==> src/rtl/fir_pkg.sv <==
// Shared definitions for the FIR coefficient path: loader FSM states,
// default tap values and index-width helper.
package fir_pkg;

   typedef enum logic [1:0] {
      ST_IDLE   = 2'd0,
      ST_LOAD   = 2'd1,
      ST_CHECK  = 2'd2,
      ST_COMMIT = 2'd3
   } state_t;

   localparam int DEFAULT_NUM_COEFF = 4;

   // Power-up tap k is k+1, matching the constants the FIR used to hard-wire.
   function automatic int default_tap(input int k);
      return k + 1;
   endfunction

   function automatic int idx_width(input int n);
      return (n > 1) ? $clog2(n) : 1;
   endfunction

   localparam int DEFAULT_IDX_W = idx_width(DEFAULT_NUM_COEFF);

endpackage

==> src/rtl/fir_coeff_loader.sv <==
// Byte-stream coefficient loader with shadow bank and atomic commit.
// Optional trailing checksum byte enabled by FIR_COEFF_CHECKSUM_EN.
module fir_coeff_loader
   import fir_pkg::*;
#(
   parameter int NUM_COEFF = 4,
   parameter int SIZE      = 8
) (
   input  logic                      clk,
   input  logic                      rst_n,
   input  logic                      cfg_start,
   input  logic                      cfg_valid,
   input  logic [SIZE-1:0]           cfg_data,
   output logic                      cfg_ready,
   output logic [NUM_COEFF*SIZE-1:0] coeffs,
   output logic                      busy,
   output logic                      done,
   output logic                      err
);

   localparam int IW = idx_width(NUM_COEFF);

   state_t                    state_reg;
   logic [IW-1:0]             idx_reg;
   logic [SIZE-1:0]           shadow_reg [NUM_COEFF];
   logic [NUM_COEFF*SIZE-1:0] shadow_flat;
   logic [NUM_COEFF*SIZE-1:0] coeffs_reg;
   logic                      cfg_ready_reg;
   logic                      busy_reg;
   logic                      done_reg;
   logic                      accept;
   logic                      last_byte;
`ifdef FIR_COEFF_CHECKSUM_EN
   logic [SIZE-1:0]           sum_reg;
   logic                      err_reg;
`endif

   genvar gi;
   generate
      for (gi = 0; gi < NUM_COEFF; gi++) begin : g_pack
         assign shadow_flat[gi*SIZE +: SIZE] = shadow_reg[gi];
      end
   endgenerate

   assign accept    = cfg_valid & cfg_ready_reg;
   assign last_byte = (idx_reg == IW'(NUM_COEFF - 1));

   always_ff @(posedge clk or negedge rst_n) begin
      if (!rst_n) begin
         state_reg     <= ST_IDLE;
         idx_reg       <= '0;
         cfg_ready_reg <= 1'b0;
         busy_reg      <= 1'b0;
         done_reg      <= 1'b0;
         for (int k = 0; k < NUM_COEFF; k++) begin
            shadow_reg[k]                <= '0;
            coeffs_reg[k*SIZE +: SIZE]   <= SIZE'(default_tap(k));
         end
`ifdef FIR_COEFF_CHECKSUM_EN
         sum_reg       <= '0;
         err_reg       <= 1'b0;
`endif
      end else begin
         done_reg <= 1'b0;
`ifdef FIR_COEFF_CHECKSUM_EN
         err_reg  <= 1'b0;
`endif
         // Restart wins over data and over a pending commit.
         if (cfg_start) begin
            state_reg     <= ST_LOAD;
            idx_reg       <= '0;
            cfg_ready_reg <= 1'b1;
            busy_reg      <= 1'b1;
`ifdef FIR_COEFF_CHECKSUM_EN
            sum_reg       <= '0;
`endif
         end else begin
            case (state_reg)
               ST_IDLE: begin
                  cfg_ready_reg <= 1'b0;
                  busy_reg      <= 1'b0;
               end
               ST_LOAD: begin
                  if (accept) begin
                     shadow_reg[idx_reg] <= cfg_data;
`ifdef FIR_COEFF_CHECKSUM_EN
                     sum_reg <= sum_reg + cfg_data;
`endif
                     if (last_byte) begin
                        idx_reg <= '0;
`ifdef FIR_COEFF_CHECKSUM_EN
                        state_reg <= ST_CHECK;
`else
                        state_reg     <= ST_COMMIT;
                        cfg_ready_reg <= 1'b0;
`endif
                     end else begin
                        idx_reg <= idx_reg + 1'b1;
                     end
                  end
               end
`ifdef FIR_COEFF_CHECKSUM_EN
               ST_CHECK: begin
                  if (accept) begin
                     cfg_ready_reg <= 1'b0;
                     if (cfg_data == sum_reg) begin
                        state_reg <= ST_COMMIT;
                     end else begin
                        state_reg <= ST_IDLE;
                        busy_reg  <= 1'b0;
                        err_reg   <= 1'b1;
                     end
                  end
               end
`endif
               ST_COMMIT: begin
                  coeffs_reg    <= shadow_flat;
                  done_reg      <= 1'b1;
                  state_reg     <= ST_IDLE;
                  busy_reg      <= 1'b0;
                  cfg_ready_reg <= 1'b0;
               end
               default: begin
                  state_reg     <= ST_IDLE;
                  cfg_ready_reg <= 1'b0;
                  busy_reg      <= 1'b0;
               end
            endcase
         end
      end
   end

   assign cfg_ready = cfg_ready_reg;
   assign busy      = busy_reg;
   assign done      = done_reg;
   assign coeffs    = coeffs_reg;
`ifdef FIR_COEFF_CHECKSUM_EN
   assign err       = err_reg;
`else
   assign err       = 1'b0;
`endif

endmodule

==> config.mk <==
export PLATFORM = ihp-sg13g2
export DESIGN_NAME = fir_coeff_loader
export DESIGN_NICKNAME = d
export VERILOG_FILES = /design/src/rtl/fir_pkg.sv /design/src/rtl/fir_coeff_loader.sv
export SDC_FILE = /design/constraint.sdc
export NUM_CORES = 1
export LEC_CHECK = 0
export ABC_CLOCK_PERIOD_IN_PS = 2100
export BUFFER_PORTS_ARGS = -buffer_cell sg13g2_buf_2
export CORE_MARGIN = 20
export CORE_UTILIZATION = 59
export CTS_CLUSTER_DIAMETER = 150
export DETAILED_ROUTE_END_ITERATION = 12
export GPL_TIMING_DRIVEN = 0
export PLACE_DENSITY_LB_ADDON = 0.1
export SYNTH_ARGS = -nofsm -noshare
export SYNTH_HDL_FRONTEND = slang
export SYNTH_SLANG_ARGS = --single-unit
==> constraint.sdc <==
create_clock -name clk -period 2.1 [get_ports clk]
set_input_delay 0.21 -clock clk [delete_from_list [all_inputs] [get_ports clk]]
set_output_delay 0.21 -clock clk [all_outputs]
set_load 0.05 [all_outputs]
==> summary.txt <==
Worst setup path
  • Max FO, Critical Path: 8
  • Reg2Reg Setup Slack: around 0.73 ns
  • Reg-to-Reg Start: state_reg[0]
  • CP Data Arrival Time: approximately 1.6 ns
  • WS Path Type: flip-flop to flip-flop
  • Worst r2r dst: coeffs[20]
  • Setup crit end: coeffs[20]
  • Req. time, crit path: 2.32 ns
  • Crit. End Element: flip-flop
  • Critical path startpoint: state_reg[0]
  • R2R depth: 6
  • Startpoint types: flip-flop

Global routing
  • Pin count of the biggest net entering global routing: 17
  • Initial antenna violation count: 0
  • First-pass GRT wire length: around 13000 um
  • Vias in the first global route: 1845
  • GRT Total Usage: under 10%
  • GRT Metal3 Usage: roughly 11%
  • GR peak layer: Metal2
  • Metal4 Track Usage GR: 0%
  • Metal2 global-route usage: 18.1%
  • Grt ovf: 0

Floorplanning
  • Die ar.: roughly 17000 um2
  • I/O Pins: between 40 and 50
  • # Taps: 0
  • Initial core utilization: between 60% and 70%
  • Die height: 132 um
  • Row count: 23
  • Die Span X: roughly 130 um
  • Core footprint: 7970 um2

Synthesis
  • Synthesis Warnings: 1
  • Seq cells post-synth: 71
  • Post-Syn Instances: about 180
  • Top-area cell type share of the netlist area: a little over two thirds
  • Avg Cell Area, Syn: 28.3 um2
  • Net count after synthesis: ~190
  • Synth unique cells: 22
  • Area contributors post-synth: dfrbpq_1, mux2_1, nor4_2
  • Netlist Area Pre-Place: ~5000 um2
  • Sequential area share after synthesis: 69.8%
  • Leading area contributor after synthesis: dfrbpq_1

Clock network
  • Skew-Pair Late Insertion Delay: roughly 0.34 ns
  • CTS tree: done
  • Post-CTS setup buffers: 0
  • Post-CTS resize count: 0
  • CTS max path bufs: 2
  • CTS Hold Buffers Added: 0
  • Htree depth: 4
  • Clock Sinks: 71
  • Clk slew on worst S/H paths: 0.03 ns
  • Root Buffer: buf_4
  • CTS buffer count: 17

Placed design
  • PortBufs: 46
  • Gpl congestion: 0.515
  • Post-placement cell count: 241
  • DP HPWL: 6190 um

STA
  • Achievable frequency: between 700 and 800 MHz
  • Final hold violations: 0
  • Max transition margin: between 70 and 80%
  • Min Clock Period, post-route: roughly 1.4 ns
  • Post-route clock skew: between 0.003 and 0.004 ns
  • Final setup viols: 0
  • Final Max Slew Viols: 0
  • Setup TNS: 0 ns
  • RSZ-0062 raised after global routing: false
  • Slew @ Worst Pin: roughly 0.65 ns
  • Period Utilization, post-route: about 65%
  • Max-fanout violation count: 1

Drt
  • DR pass1 iterations: 4
  • Via/cell ratio: between 6 and 7
  • DRC Markers: 0
  • DR WL/cell: ~31 um
  • Wirelength, routed: roughly 8400 um
  • Post-route ant nets: 0
  • Number of DRC markers in iteration 0: about 120
  • Vias: 1657

Finish
  • Post-Layout Cell Count: between 200 and 300
  • Share of layout cells above drive strength 1: 25.8%
  • Fillers: approximately 310
  • Nets: 272
  • Ant diodes: 0
  • Area Growth Syn to Fin: 20.0%

Power
  • Maximum VDD drop: approximately 3.4 mV
  • Pwr Density: between 500 and 600 nW/um2
  • Leakage dissipation: between 150 and 200 nW

Outcome
  • Failing checks: fanout limit
  • Run status: finished, violations left

Hold path
  • Worst Hold Depth: 2
  • Min-delay worst type: input pin to flip-flop

Job
  • Max Cap Viol: 0
[cells by family (layout without fill, tap and decap cells)]
| family | count (synthesis) | count (layout) | synth area share [%] |
|---|---|---|---|
| and+or+nand+nor | 22 | 22 | 4.81 |
| muxes | 59 | 59 | 21.5 |
| other | 1 | 1 | 0.146 |
| buffers and inverters | 14 | 105 | 1.97 |
| DFF | 71 | 71 | 69.8 |
| AOI/OAI and AO/OA | 9 | 9 | 1.78 |
[worst min-delay path by stage]
stage	slack [ns]	from	end
after CTS	0.03	cfg_start	idx_reg[0]
after global routing	0.04	cfg_start	idx_reg[0]
after detailed placement	0.27	shadow_flat[26]	coeffs[26]
after global placement	0.27	shadow_flat[26]	coeffs[26]
final	0.04	cfg_start	idx_reg[0]
after floorplan	0.26	shadow_flat[0]	coeffs[0]
[layout make-up]
type	instances	area, um2	area share (%)
multi-input cells	90	1400	23.4
clock buffers	17	392	6.56
flip-flops and latches	71	3480	58.2
inverters	7	38.1	0.637
tie cells	1	7.26	0.121
clock inverters	9	49.0	0.819
repair buffers	65	555	9.29
plain buffers	7	59.9	1.00
[cell usage after synthesis]
master	n
dfrbpq_1	71
mux2_1	59
inv_1	7
o21ai_1	6
buf_1	5
nand2_1	5
nand2b_1	4
nor4_2	3
a21o_1	2
nand3_1	2
a21oi_1	1
buf_2	1
buf_4	1
nand2_2	1
nand3b_1	1
nand4_1	1
nor2_1	1
nor2b_1	1
nor4_1	1
or2_1	1
or3_1	1
tielo	1
[report_power, final]
part / internal (W) / switching [W] / total, W
clock network: 0.000587 / 0.000366 / 0.000953
registers: 0.00209 / 0.0000673 / 0.00215
logic: 0.000127 / 0.000145 / 0.000272
total: 0.00280 / 0.000578 / 0.00338
[per-layer routing]
layer   routed length, um  share of wire, %
Metal5                  0                 0
Metal2               4480                53
Metal3               3830                46
Metal4                 91               1.1
[layout by cell type (no fill, tap or decap)]
cell type  Yosys  layout
nand4_1        1       1
buf_8          0      16
nor2_1         1       1
nand3_1        2       2
or2_1          1       1
mux2_1        59      59
tielo          1       1
buf_2          1      47
buf_4          1       2
a21oi_1        1       1
o21ai_1        6       6
nand3b_1       1       1
buf_1          5      24
inv_1          7      16
nand2_2        1       1
a21o_1         2       2
nand2b_1       4       4
or3_1          1       1
nor4_2         3       3
nor4_1         1       1
nand2_1        5       5
dfrbpq_1      71      71
nor2b_1        1       1
[stage by stage]
| stage | power (W) | utilization, % | hold WS (ns) | area, um2 | setup slack (ns) |
|---|---|---|---|---|---|
| floorplan | 0.00234 | - | 0.257 | 4980 | 0.885 |
| global placement | 0.00242 | 67.7 | 0.267 | 5400 | 0.726 |
| detailed placement | 0.00245 | 69.5 | 0.267 | 5540 | 0.559 |
| CTS | 0.00339 | 75.0 | 0.0344 | 5980 | 0.708 |
| global route | 0.00348 | 75.0 | 0.0374 | 5980 | 0.619 |
| finish | 0.00338 | 75.0 | 0.0433 | 5980 | 0.734 |
[worst max-delay path, stage by stage, from the launching register on]
cell and delay [ns]:
dfrbpq_1 0.19, nand3b_1 0.05, buf_1 0.13, buf_1 0.24, buf_2 0.16, buf_1 0.25, mux2_1 0.23
Power figures use the tool's default switching activity.
